File: src/rtl/challenge_pkg.sv
// Shared definitions for the OBC challenge-response watchdog:
// state encoding, default LFSR constants and the expected-answer encoding.
package challenge_pkg;

  typedef enum logic [2:0] {
    ST_IDLE    = 3'd0,
    ST_WAIT    = 3'd1,
    ST_CHECK   = 3'd2,
    ST_DONE    = 3'd3,
    ST_LOCKOUT = 3'd4
  } state_t;

  localparam int         MAX_WIDTH    = 32;
  localparam logic [3:0] DEFAULT_POLY = 4'hC;
  localparam logic [3:0] DEFAULT_SEED = 4'h1;

  // Bit i of the answer depends only on question bits 0..i, so callers may
  // truncate the result to their own width.
  function automatic logic [MAX_WIDTH-1:0] expected_answer(input logic [MAX_WIDTH-1:0] q);
    logic [MAX_WIDTH-1:0] e;
    e[0] = ~q[0];
    for (int i = 1; i < MAX_WIDTH; i++) begin
      e[i] = q[i-1] ^ q[i];
    end
    return e;
  endfunction

endpackage

File: src/rtl/challenge_lfsr.sv
// Galois LFSR question source; steps once per completed round and keeps its
// value across sessions (only reset reloads SEED).
module challenge_lfsr
  import challenge_pkg::*;
#(
  parameter int               WIDTH = 4,
  parameter logic [WIDTH-1:0] POLY  = WIDTH'(DEFAULT_POLY),
  parameter logic [WIDTH-1:0] SEED  = WIDTH'(DEFAULT_SEED)
) (
  input  logic             clk,
  input  logic             reset,
  input  logic             advance,
  output logic [WIDTH-1:0] q
);

  logic [WIDTH-1:0] next_s;

  // Galois step: shift right, fold in the feedback mask when bit 0 drops out
  always_comb begin
    next_s = q >> 1;
    if (q[0]) begin
      next_s = (q >> 1) ^ POLY;
    end else begin
      next_s = q >> 1;
    end
  end

  // LFSR state register
  always_ff @(posedge clk or negedge reset) begin
    if (!reset) begin
      q <= SEED;
    end else if (advance) begin
      q <= next_s;
    end
  end

endmodule

File: src/rtl/challenge_watchdog.sv
// Challenge-response watchdog: asks LFSR questions, times out silent answers,
// counts passes/faults per session and latches override on too many faults.
module challenge_watchdog
  import challenge_pkg::*;
#(
  parameter int               WIDTH      = 4,
  parameter int               ROUNDS     = 10,
  parameter int               TIMEOUT    = 8,
  parameter int               MAX_FAULTS = 3,
  parameter logic [WIDTH-1:0] POLY       = WIDTH'(DEFAULT_POLY),
  parameter logic [WIDTH-1:0] SEED       = WIDTH'(DEFAULT_SEED),
  localparam int              PW         = $clog2(ROUNDS + 1),
  localparam int              FW         = $clog2(MAX_FAULTS + 1)
) (
  input  logic             clk,
  input  logic             reset,
  input  logic             start,
  output logic [WIDTH-1:0] question,
  output logic             question_valid,
  input  logic [WIDTH-1:0] answer,
  input  logic             answer_valid,
  output logic             busy,
  output logic             done,
  output logic             override,
  output logic [PW-1:0]    pass_count,
  output logic [FW-1:0]    fault_count
);

  localparam int            TW         = $clog2(TIMEOUT + 1);
  localparam logic [PW-1:0] ROUNDS_P   = PW'(ROUNDS);
  localparam logic [FW-1:0] FAULT_MAX  = FW'(MAX_FAULTS);
  localparam logic [TW-1:0] TIMER_LAST = TW'(TIMEOUT - 1);

  state_t           state_r, next_state_s;
  logic [TW-1:0]    timer_r;
  logic [PW-1:0]    round_r, round_upd_s, pass_upd_s;
  logic [FW-1:0]    fault_upd_s;
  logic             result_ok_r;
  logic [WIDTH-1:0] exp_s;
  logic             qv_s, busy_s, done_s, override_s;

  challenge_lfsr #(.WIDTH(WIDTH), .POLY(POLY), .SEED(SEED)) u_lfsr (
    .clk     (clk),
    .reset   (reset),
    .advance (state_r == ST_CHECK),
    .q       (question)
  );

  assign exp_s = WIDTH'(expected_answer(MAX_WIDTH'(question)));

  // Saturating round/pass/fault updates applied when leaving CHECK
  always_comb begin
    pass_upd_s  = pass_count;
    fault_upd_s = fault_count;
    round_upd_s = round_r;
    if (result_ok_r) begin
      if (pass_count != ROUNDS_P) pass_upd_s = pass_count + PW'(1);
      else                        pass_upd_s = pass_count;
    end else begin
      if (fault_count != FAULT_MAX) fault_upd_s = fault_count + FW'(1);
      else                          fault_upd_s = fault_count;
    end
    if (round_r != ROUNDS_P) round_upd_s = round_r + PW'(1);
    else                     round_upd_s = round_r;
  end

  // State register
  always_ff @(posedge clk or negedge reset) begin
    if (!reset) state_r <= ST_IDLE;
    else        state_r <= next_state_s;
  end

  // Next-state logic; an answer on the timeout cycle takes priority
  always_comb begin
    next_state_s = state_r;
    case (state_r)
      ST_IDLE: begin
        if (start) next_state_s = ST_WAIT;
        else       next_state_s = ST_IDLE;
      end
      ST_WAIT: begin
        if (answer_valid)             next_state_s = ST_CHECK;
        else if (timer_r == TIMER_LAST) next_state_s = ST_CHECK;
        else                          next_state_s = ST_WAIT;
      end
      ST_CHECK: begin
        if (fault_upd_s == FAULT_MAX)    next_state_s = ST_LOCKOUT;
        else if (round_upd_s == ROUNDS_P) next_state_s = ST_DONE;
        else                             next_state_s = ST_WAIT;
      end
      ST_DONE:    next_state_s = ST_IDLE;
      ST_LOCKOUT: next_state_s = ST_LOCKOUT;
      default:    next_state_s = ST_IDLE;
    endcase
  end

  // Timer, round counter, compare result and session counts
  always_ff @(posedge clk or negedge reset) begin
    if (!reset) begin
      timer_r     <= '0;
      round_r     <= '0;
      result_ok_r <= 1'b0;
      pass_count  <= '0;
      fault_count <= '0;
    end else begin
      case (state_r)
        ST_IDLE: begin
          if (start) begin
            timer_r     <= '0;
            round_r     <= '0;
            pass_count  <= '0;
            fault_count <= '0;
          end
        end
        ST_WAIT: begin
          if (answer_valid) begin
            result_ok_r <= (answer == exp_s);
          end else if (timer_r == TIMER_LAST) begin
            result_ok_r <= 1'b0;
          end else begin
            timer_r <= timer_r + TW'(1);
          end
        end
        ST_CHECK: begin
          pass_count  <= pass_upd_s;
          fault_count <= fault_upd_s;
          round_r     <= round_upd_s;
          timer_r     <= '0;
        end
        default: begin
          timer_r <= timer_r;
        end
      endcase
    end
  end

  // Output decode from the upcoming state so the flags come straight from flops
  always_comb begin
    qv_s       = 1'b0;
    busy_s     = 1'b0;
    done_s     = 1'b0;
    override_s = 1'b0;
    case (next_state_s)
      ST_WAIT:    begin qv_s = 1'b1; busy_s = 1'b1; end
      ST_CHECK:   busy_s     = 1'b1;
      ST_DONE:    done_s     = 1'b1;
      ST_LOCKOUT: override_s = 1'b1;
      default:    busy_s     = 1'b0;
    endcase
  end

  // Output flag registers
  always_ff @(posedge clk or negedge reset) begin
    if (!reset) begin
      question_valid <= 1'b0;
      busy           <= 1'b0;
      done           <= 1'b0;
      override       <= 1'b0;
    end else begin
      question_valid <= qv_s;
      busy           <= busy_s;
      done           <= done_s;
      override       <= override_s;
    end
  end

endmodule

File: config.mk
export PLATFORM = asap7
export DESIGN_NAME = challenge_watchdog
export DESIGN_NICKNAME = d
export VERILOG_FILES = /design/src/rtl/challenge_pkg.sv /design/src/rtl/challenge_lfsr.sv /design/src/rtl/challenge_watchdog.sv
export SDC_FILE = /design/constraint.sdc
export NUM_CORES = 1
export LEC_CHECK = 0
export BUFFER_PORTS_ARGS = -buffer_cell BUFx2_ASAP7_75t_R
export CAP_MARGIN = 20
export CORE_ASPECT_RATIO = 1.5
export CORE_MARGIN = 3
export CORE_UTILIZATION = 51
export CORNER = TC
export CTS_CLUSTER_DIAMETER = 5
export DETAILED_ROUTE_END_ITERATION = 12
export HOLD_SLACK_MARGIN = 15.0
export PLACE_DENSITY_LB_ADDON = 0.2
export SYNTH_ARGS = -nofsm -noshare
export SYNTH_HDL_FRONTEND = slang
export SYNTH_SLANG_ARGS = --single-unit
File: constraint.sdc
# times in ps, capacitances in fF
create_clock -name clk -period 430 [get_ports clk]
set_clock_uncertainty 20 [all_clocks]
set_input_delay 43 -clock clk [delete_from_list [all_inputs] [get_ports clk]]
set_output_delay 43 -clock clk [all_outputs]
set_load 0.5 [all_outputs]
==> results of run 1 <==
==> per-stage QoR <==
stage          instance area (um^2)  setup WS, ps
2_1_floorplan                 22.74         189.8
3_5_place_dp                  25.05         124.5
4_1_cts                       25.92         116.2
5_1_grt                       25.92         108.7
6_report                      25.92         114.0
3_3_place_gp                  25.05         128.0
==> sequential cells by signal (all words and copies together) (netlist names), 2 cells and up <==
signal,cells
round_r,4
timer_r,4
u_lfsr.q,4
fault_count,2
state_r,2
pass_count,4
==> cells in the final DEF, fill, tap and decap left out, types with 2 or more instances in the layout <==
cell	instances
AOI21x1	4
OR2x2	3
XNOR2x2	4
TIEHIx1	25
AND5x1	2
INVx1	25
OA211x2	4
OA21x2	13
XOR2x2	3
OAI21x1	2
AND2x2	6
OR3x1	5
INVx3	3
AND3x1	6
BUFx2	33
OR5x1	2
DFFASRHQNx1	25
AO21x1	8
NAND2x1	11
NOR2x1	5
AND4x2	3
OR3x2	2
==> path summary, 6_finish.rpt <==
| kind | end | cells after the start | start |
|---|---|---|---|
| hold reg to reg | fault_count[1] | 1 | fault_count[1] |
| setup reg to reg | pass_count[3] | 3 | override |
| min in group asynchronous | u_lfsr.q[0] | 5 | reset |
| setup / recovery | pass_count[3] | 3 | override |
| max in group asynchronous | timer_r[2] | 5 | reset |
| hold / removal | timer_r[0] | 4 | answer_valid |
==> cell families (layout without fill, tap and decap cells) <==
family | after synthesis | after routing | share of synthesized area
AND/OR/NAND/NOR | 50 | 50 | 0.2218
XOR/XNOR | 7 | 7 | 0.05175
buffers and inverters | 36 | 62 | 0.1069
flip-flops | 25 | 25 | 0.4368
other | 1 | 25 | 0.002016
AO/OA/AOI/OAI | 36 | 36 | 0.1808
==> Yosys cell counts (2+ instances only) <==
master        n  share of area
AND2x2        6          0.024
OR3x2         2         0.0094
AND4x2        3          0.016
XOR2x2        3          0.022
BUFx2         3          0.010
OR2x2         3          0.012
INVx3         3          0.010
NOR2x1        5          0.020
AO21x1        8          0.032
OR3x1         5          0.020
INVx1        25          0.050
BUFx6f        2          0.013
XNOR2x2       4          0.030
AOI21x1       4          0.022
OR5x1         2          0.011
DFFASRHQNx1  25           0.44
AND3x1        6          0.024
OA21x2       13          0.061
NAND2x1      11          0.044
OA211x2       4          0.022
AND5x1        2          0.011
OAI21x1       2          0.011
==> power groups by stage <==
stage	Sequential (mW)	Combinational, mW	Clock [mW]
after floorplan	0.101	0.126	0
after global placement	0.110	0.132	0
after detailed placement	0.111	0.134	0
after CTS	0.109	0.136	0.0300
after global routing	0.110	0.143	0.0325
final	0.109	0.135	0.0294
==> worst max-delay path, delay by kind of cell, from the launching register on <==
family / cells / cell delay [ps]
AND/OR/NAND/NOR: 2 / 145
flip-flops: 1 / 110
AO/OA/AOI/OAI: 1 / 26
==> timing repair <==
| item | 4_1_cts | 5_1_grt |
|---|---|---|
| gates resized for setup | 0 | 0 |
| hold endpoints to repair | 29 | 0 |
| hold buffers | 8 | 0 |
==> per-layer routing <==
metal / share of wire / vias to the layer above
M1: - / 584
M2: 0.32 / 799
M3: 0.53 / 72
M4: 0.11 / 17
M5: 0.033 / 0
M6: 0 / 0
M7: 0 / -
==> cell type report <==
type	count	area (um^2)	share of cell area
Timing Repair Buffer	29	2.114	0.08155
Sequential cell	25	9.477	0.3656
Multi-Input combinational cell	93	9.856	0.3802
Clock buffer	4	0.2916	0.01125
Inverter	29	1.458	0.05624
Tap cell	56	1.633	0.06299
Tie cell	25	1.094	0.04218
==> summary.txt, run 1 <==
Starting Density -> 0.5423
Status -> completed
Synthesized flop and latch total -> 25
Clk slew on worst S/H paths -> 40 ps
Fill cells -> 233
Fin crit period -> 316.0 ps
Hold Vio Cnt, Final -> 0
Vias in the first global route -> 1417
Routed WL -> 421 um
Die X-Extent -> 11.33 um
Sw Pwr -> 111.2 uW
Slew Limit Fails -> 0
Clock Power Share -> 0.107
Total number of vias -> 1472
Max Cap Violations -> 0
Synth cell types -> 36
Rel. slew slack -> 0.6290
Postcts setup bufs -> 0
M4 wire length -> 48 um
M4 Resource Use GR -> 0.01779
Cell area power density -> 10540 nW/um^2
Fmax -> 3.165 GHz
Ant. Diodes -> 0
Worst EP arrival -> 331 ps
CP required -> 445 ps
CTS Root Cell -> BUFx2
Leak -> 17.99 nW
Worst-Margin Slew -> 118.7 ps
Sw Ratio -> 0.4068
Detailed Route Iter0 Violations -> 40
Placeable Area -> 40.01 um^2
Cell count after synthesis -> 155
Clk Latency, worst-skew pair -> 49 ps
Worst path cell trace -> AND3x1, AND5x1, AO211x2
Fin util -> 0.6480
Synthesized area per cell -> 0.1400 um^2
Vias per cell -> 5.640
First-pass GRT wire length -> 666 um
Wire length per cell -> 1.613 um
Startpoint Class -> flop
DRT antenna net count -> 0
Fin cells -> 261
M2 usage -> 0.05852
Chip height -> 13.99 um
M3 wire len -> 224 um
Pin count of the biggest net entering global routing -> 25
Port Buffer Count -> 21
Maximum VDD drop -> 3.346 mV
Post-route DRC -> 0
Final nets -> 214
Crit Path Category -> reg2reg
Register area share after synthesis -> 0.4368
Final TNS setup -> 0 ps
RD Place Congestion -> 0.5090
Setup repair after global routing missed its margin -> false
Share of cells above drive strength 1 -> 0.3854
Combinational share of power -> 0.495
Gr usage total -> 0.03255
Clock tree buffer depth -> 2
Post-Syn Area -> 21.70 um^2
Final setup vio count -> 0
CTS tree -> built
Warnings from Yosys -> 1
M3 usage -> 0.07006
Crit path largest cell delay -> 110 ps
Crit share post-route -> 0.7348
Hold Path Class -> in2reg
# clock sinks -> 25
Die area -> 158.4 um^2
CP max stage cell -> DFFASRHQNx1
Reg2reg setup slack -> 114 ps
P_int -> 162.1 uW
DRT Pass-1 Iters -> 4
Area grow syn2layout -> 19.49%
Setup crit end kind -> flop
GRT busiest layer -> M3
Htree depth -> 1
DRT M2 WL -> 133 um
Tot Pwr -> 273.3 uW
Crit-path max FO -> 14
Worst hold slack -> 18.53 ps
Post-DP HPWL -> 331.5 um
Seq pwr share -> 0.397
Rows -> 28
Cell count after placement -> 249
Ys async rst share -> 1.000
Total grt overflow -> 0
IO Count -> 22
Ys flop type -> DFFASRHQNx1
Total CTS buffers -> 3
(Power assumes the default switching activity.)
==> run 2, diff against run 1 <==
--- a/config.mk
+++ b/config.mk
@@ -5,6 +5,7 @@
 export SDC_FILE = /design/constraint.sdc
 export NUM_CORES = 1
 export LEC_CHECK = 0
+export ABC_AREA = 1
 export BUFFER_PORTS_ARGS = -buffer_cell BUFx2_ASAP7_75t_R
 export CAP_MARGIN = 20
 export CORE_ASPECT_RATIO = 1.5
==> constraint.sdc (replaced) <==
# times in ps, capacitances in fF
create_clock -name clk -period 275 [get_ports clk]
set_clock_uncertainty 20 [all_clocks]
set_input_delay 27.5 -clock clk [delete_from_list [all_inputs] [get_ports clk]]
set_output_delay 27.5 -clock clk [all_outputs]
set_load 0.5 [all_outputs]
==> summary.txt, run 2 <==
Post-Syn Area -> 23.85 um^2
Buf+Inv Stages, Crit Path -> 1
Rows -> 30
Fin crit period -> 265.8 ps
Fin util -> 0.6523
Worst hold slack -> 17.64 ps
Fill cells -> 241
Register area share after synthesis -> 0.3973
Area grow syn2layout -> 22.00%
Starting Density -> 0.5346
P_int -> 213.5 uW
Crit path largest cell delay -> 99 ps
Cell Area, Placed -> 27.64 um^2
DRT Pass-1 Iters -> 2
Crit share post-route -> 0.9666
Hold Vio Cnt, Final -> 0
Final WS setup -> 9.196 ps
Synth area leader -> DFFASRHQNx1
Top cell family by delay on the critical path -> flip-flops
Post-DP HPWL -> 349.2 um
Combinational share of power -> 0.533
Worst path cell trace -> NAND3x2, INVx2, NAND2x2, OAI21x1, NOR2x2
# clock sinks -> 25
Clk slew on worst S/H paths -> 41 ps
Commonest non-fill, non-tap cell in the layout -> BUFx2
Synthesized flop and latch total -> 25
Post-synth top cells -> INVx1 (26), DFFASRHQNx1 (25), NAND2x1 (24)
Share of cells above drive strength 1 -> 0.3404
Maximum VDD drop -> 6.659 mV
Synth top area cells -> DFFASRHQNx1 (40%), NAND2x1 (8.8%), OAI21x1 (7.3%)
CTS Root Cell -> BUFx2
Rel. slew slack -> 0.6570
Gr usage total -> 0.03179
Warnings from Yosys -> 1
Placeable Area -> 44.61 um^2
Clk Latency, worst-skew pair -> 50 ps
IO Count -> 22
CP required -> 292 ps
Leak -> 20.65 nW
Synthesized area per cell -> 0.1363 um^2
Seq pwr share -> 0.355
Sw Pwr -> 189.7 uW
Max Cap Violations -> 0
Worst EP arrival -> 283 ps
Sw Ratio -> 0.4704
First-pass GRT wire length -> 708 um
Setup repair after global routing missed its margin -> false
Total number of vias -> 1567
M3 wire len -> 239 um
Vias per cell -> 5.312
Crit-path max FO -> 6
Final setup vio count -> 0
Pin count of the biggest net entering global routing -> 26
Final TNS setup -> 0 ps
Ant. Diodes -> 0
Wire length per cell -> 1.427 um
CTS tree -> built
Final instance area -> 29.10 um^2
Final nets -> 244
Die X-Extent -> 11.58 um
DRT antenna net count -> 0
Setup crit end kind -> flop
DRT M2 WL -> 140 um
Cell count after placement -> 276
Cell count after synthesis -> 175
Status -> completed
Startpoint Class -> flop
Ys async rst share -> 1.000
Die area -> 166.5 um^2
Vias in the first global route -> 1598
Total CTS buffers -> 3
Detailed Route Iter0 Violations -> 21
Port Buffer Count -> 21
Most common cell in the netlist -> INVx1
Chip height -> 14.38 um
Worst-Margin Slew -> 109.8 ps
Ys flop type -> DFFASRHQNx1
Clock Power Share -> 0.112
Synth cell types -> 28
Fin cells -> 295
Clock tree buffer depth -> 2
Routed WL -> 421 um
Cell area power density -> 13850 nW/um^2
Area share of the largest cell type after synthesis -> 0.3973
Fmax -> 3.762 GHz
Hold Path Class -> in2reg
Pre-CTS WS -> 7.816 ps
Total grt overflow -> 0
Slew Limit Fails -> 0
Tot Pwr -> 403.2 uW
Htree depth -> 1
CP max stage cell -> DFFASRHQNx1
Crit Path Category -> reg2reg
M4 wire length -> 27 um
Commonest cells after routing, fill and taps aside -> BUFx2 (39), INVx1 (26), DFFASRHQNx1 (25), TIEHIx1 (25), NAND2x1 (24)
Post-route DRC -> 0
RD Place Congestion -> 0.4909
-- run 2: worst paths after layout --
path                             from        endpoint  slack (ps)  depth (start not counted)
min in group asynchronous       reset      timer_r[2]          31                          5
max in group asynchronous       reset     u_lfsr.q[0]         146                          5
hold / removal              answer[1]     result_ok_r          18                          6
setup / recovery           state_r[1]  question_valid           9                          5
hold reg to reg            round_r[2]      round_r[2]          39                          1
setup reg to reg           state_r[1]  question_valid           9                          5
-- run 2: power groups by stage --
stage                     Combinational [mW]  Sequential, mW  Clock (mW)
after floorplan                        0.193           0.139           0
after detailed placement               0.212           0.148           0
final                                  0.215           0.143      0.0453
after global routing                   0.228           0.145      0.0507
after CTS                              0.215           0.144      0.0473
after global placement                 0.208           0.146           0
-- run 2: layout make-up --
class,instances,area [um^2],area share
clock buffers,4,0.2916,0.01002
repair buffers,39,2.960,0.1017
tie cells,25,1.094,0.03758
well taps,60,1.750,0.06012
flip-flops and latches,25,9.477,0.3257
multi-input cells,109,11.96,0.4108
inverters,33,1.575,0.05411
-- run 2: cell families (layout without fill, tap and decap cells) --
| kind of cell | Yosys count | in the layout | synth area share |
|---|---|---|---|
| DFF | 25 | 25 | 0.3973 |
| xor gates and xnor gates | 8 | 8 | 0.05379 |
| other | 1 | 25 | 0.001834 |
| and+or+nand+nor | 64 | 64 | 0.2732 |
| AOI/OAI and AO/OA | 37 | 37 | 0.1742 |
| buffers and inverters | 40 | 76 | 0.09963 |
-- run 2: worst min-delay path, delay by kind of cell --
kind / cells / cell delay [ps]
buffers and inverters: 1 / 14
xor gates and xnor gates: 1 / 27
and+or+nand+nor: 2 / 18
AOI/OAI and AO/OA: 2 / 21
-- run 2: layer usage --
metal / GRT usage / part of all wire / vias to the layer above
M3: 0.07492 / 0.57 / 62
M6: 0 / 0 / 0
M1: - / - / 629
M5: 0.01036 / 0.033 / 0
M2: 0.05738 / 0.33 / 859
M4: 0.009030 / 0.064 / 17
M7: 0 / 0 / -
-- run 2: repair_timing --
action                     CTS  global route
setup buffers                0             1
hold endpoints to repair    41             0
setup endpoints to repair    0             6
resized for setup            0             0
hold buffers                14             0
==> run 3, diff against run 2 <==
--- a/config.mk
+++ b/config.mk
@@ -18,4 +18,6 @@
 export PLACE_DENSITY_LB_ADDON = 0.2
 export SYNTH_ARGS = -nofsm -noshare
 export SYNTH_HDL_FRONTEND = slang
+export SYNTH_HIERARCHICAL = 1
+export SYNTH_MINIMUM_KEEP_SIZE = 0
 export SYNTH_SLANG_ARGS = --single-unit
==> summary.txt, run 3 <==
Status -> completed
Synth cell types -> 29
CTS Root Cell -> BUFx2
Hold path depth -> 6
DRT antenna net count -> 0
DRT Pass-1 Iters -> 4
Cell area power density -> 14370 nW/um^2
CP required -> 287 ps
M4 wire length -> 49 um
Ys async rst share -> 1.000
Htree depth -> 1
Worst EP arrival -> 274 ps
Vias per cell -> 5.175
Final TNS setup -> 0 ps
Area grow syn2layout -> 22.55%
Clk slew on worst S/H paths -> 47 ps
Gr usage total -> 0.03186
Post-Syn Area -> 24.83 um^2
Port Buffer Count -> 21
Setup repair after global routing missed its margin -> false
Max Cap Violations -> 0
Synth area leader -> DFFASRHQNx1
Fmax -> 3.820 GHz
Postcts setup bufs -> 0
Commonest cells after routing, fill and taps aside -> BUFx2 (37), NAND2x1 (30), INVx1 (29)
Reg2reg setup slack -> 13 ps
Post-synth top cells -> NAND2x1 (30), INVx1 (29), DFFASRHQNx1 (25)
Total number of vias -> 1594
IO Count -> 22
Total grt overflow -> 0
Commonest non-fill, non-tap cell in the layout -> BUFx2
R2R depth -> 5
Die area -> 170.1 um^2
Wire length per cell -> 1.412 um
Hold Path Class -> in2reg
Post-DP HPWL -> 371.2 um
Total CTS buffers -> 3
Crit-path max FO -> 5
Fin cells -> 308
Worst r2r dst -> pass_count[2]
Rows -> 30
Starting Density -> 0.5406
Placeable Area -> 45.93 um^2
Hold path startpoint -> start
Synthesized flop and latch total -> 25
Rel. slew slack -> 0.7830
Share of cells above drive strength 1 -> 0.2944
Ant. Diodes -> 0
Vias in the first global route -> 1576
Hold Vio Cnt, Final -> 0
Worst path cell trace -> NAND2x1, INVx1, NAND3x1, OAI21x1, OAI21x1
Final setup vio count -> 0
RD Place Congestion -> 0.5096
Fill cells -> 282
Leak -> 20.75 nW
# clock sinks -> 25
Synth top area cells -> DFFASRHQNx1 (38%), NAND2x1 (11%), NOR2x1 (8.1%)
Slew Limit Fails -> 0
CP max stage cell -> DFFASRHQNx1
Maximum VDD drop -> 8.072 mV
Most common cell in the netlist -> NAND2x1
DRT M2 WL -> 152 um
Ys flop type -> DFFASRHQNx1
Final nets -> 257
Fin crit period -> 261.8 ps
Startpoint Class -> flop
Routed WL -> 435 um
M3 wire len -> 229 um
Critical Path Most Common Cell -> OAI21x1
Cell count after placement -> 291
First-pass GRT wire length -> 715 um
Clk Latency, worst-skew pair -> 52 ps
Die X-Extent -> 11.70 um
Setup crit end kind -> flop
Crit path largest cell delay -> 94 ps
Synthesized area per cell -> 0.1335 um^2
Post-cts hold buffer count -> 13
Worst-Margin Slew -> 69.44 ps
Area share of the largest cell type after synthesis -> 0.3817
Register area share after synthesis -> 0.3817
Pin count of the biggest net entering global routing -> 16
Post_cts resized -> 0
Post-route DRC -> 0
Crit Path Category -> reg2reg
Clock tree buffer depth -> 2
Detailed Route Iter0 Violations -> 25
Reg2reg start -> override
Warnings from Yosys -> 33
Sink of the worst hold path -> timer_r[2]
Cell count after synthesis -> 186
CTS tree -> built
Crit share post-route -> 0.9519
Chip height -> 14.55 um
## run 3: cell count changes in the layout (fill, tap and decap cells not counted), moves of 5 or more
cell	previous run	this run
AND2x2	8	2
BUFx3	3	8
NAND2x1	24	30
NOR2x1	15	23
## run 3: worst max-delay path by stage
| stage | start | endpoint | slack (ps) | depth (start not counted) |
|---|---|---|---|---|
| final | override | pass_count[2] | 13 | 5 |
| after global routing | state_r[1] | pass_count[2] | 0.9 | 5 |
| after CTS | override | pass_count[2] | 13 | 5 |
| after detailed placement | state_r[1] | question_valid | 17 | 5 |
| after global placement | state_r[1] | question_valid | 18 | 5 |
| after floorplan | override | timer_r[3] | 20 | 5 |
## run 3: logic make-up (layout without fill, tap and decap cells)
kind of cell | Yosys count | count (layout) | synth area share
AO/OA/AOI/OAI | 38 | 38 | 0.1744
XOR/XNOR | 11 | 11 | 0.07164
buffers and inverters | 41 | 80 | 0.09043
flip-flops | 25 | 25 | 0.3817
other | 2 | 25 | 0.003523
AND/OR/NAND/NOR | 69 | 69 | 0.2783
## run 3: worst max-delay path: cells and delay by family (launching register included)
family	cells	cell delay [ps]
AOI/OAI and AO/OA	2	41
buffers and inverters	1	24
and+or+nand+nor	2	62
DFF	1	94
## run 3: report_power, final
group | internal (mW) | switching [mW] | leakage [nW]
Sequential | 0.113 | 0.0286 | 3.76
Combinational | 0.0997 | 0.147 | 16.7
Clock | 0.0133 | 0.0353 | 0.307
## run 3: cell type report
| cell class | count | area, um^2 | share of cell area |
|---|---|---|---|
| clock buffers | 3 | 0.2187 | 0.007187 |
| flip-flops and latches | 25 | 9.477 | 0.3115 |
| tie cells | 25 | 1.094 | 0.03594 |
| multi-input cells | 118 | 13.02 | 0.4279 |
| well taps | 60 | 1.750 | 0.05750 |
| inverters | 34 | 1.604 | 0.05271 |
| repair buffers | 42 | 3.178 | 0.1045 |
| clock inverters | 1 | 0.08748 | 0.002875 |
## run 3: metrics by stage
| stage | hold slack (ps) | setup WS, ps | area, um^2 | power [mW] | utilization |
|---|---|---|---|---|---|
| floorplan | -19.17 | 19.94 | 25.84 | 0.3455 | - |
| detailed placement | 13.33 | 17.43 | 29.17 | 0.3898 | 0.6352 |
| CTS | 16.09 | 13.22 | 30.43 | 0.4403 | 0.6625 |
| global route | 19.31 | 0.8531 | 30.43 | 0.4566 | 0.6625 |
| global placement | 13.86 | 17.83 | 29.17 | 0.3885 | 0.6352 |
| finish | 16.07 | 13.22 | 30.43 | 0.4372 | 0.6625 |
## run 3: routing by layer
metal  part of all wire  track usage  vias up
M1                    -            -      664
M2                 0.35      0.06052      873
M3                 0.53      0.06963       50
M4                 0.11      0.01758        7
M5               0.0092     0.005587        0
M6                    0            0        0
M7                    0            0        -
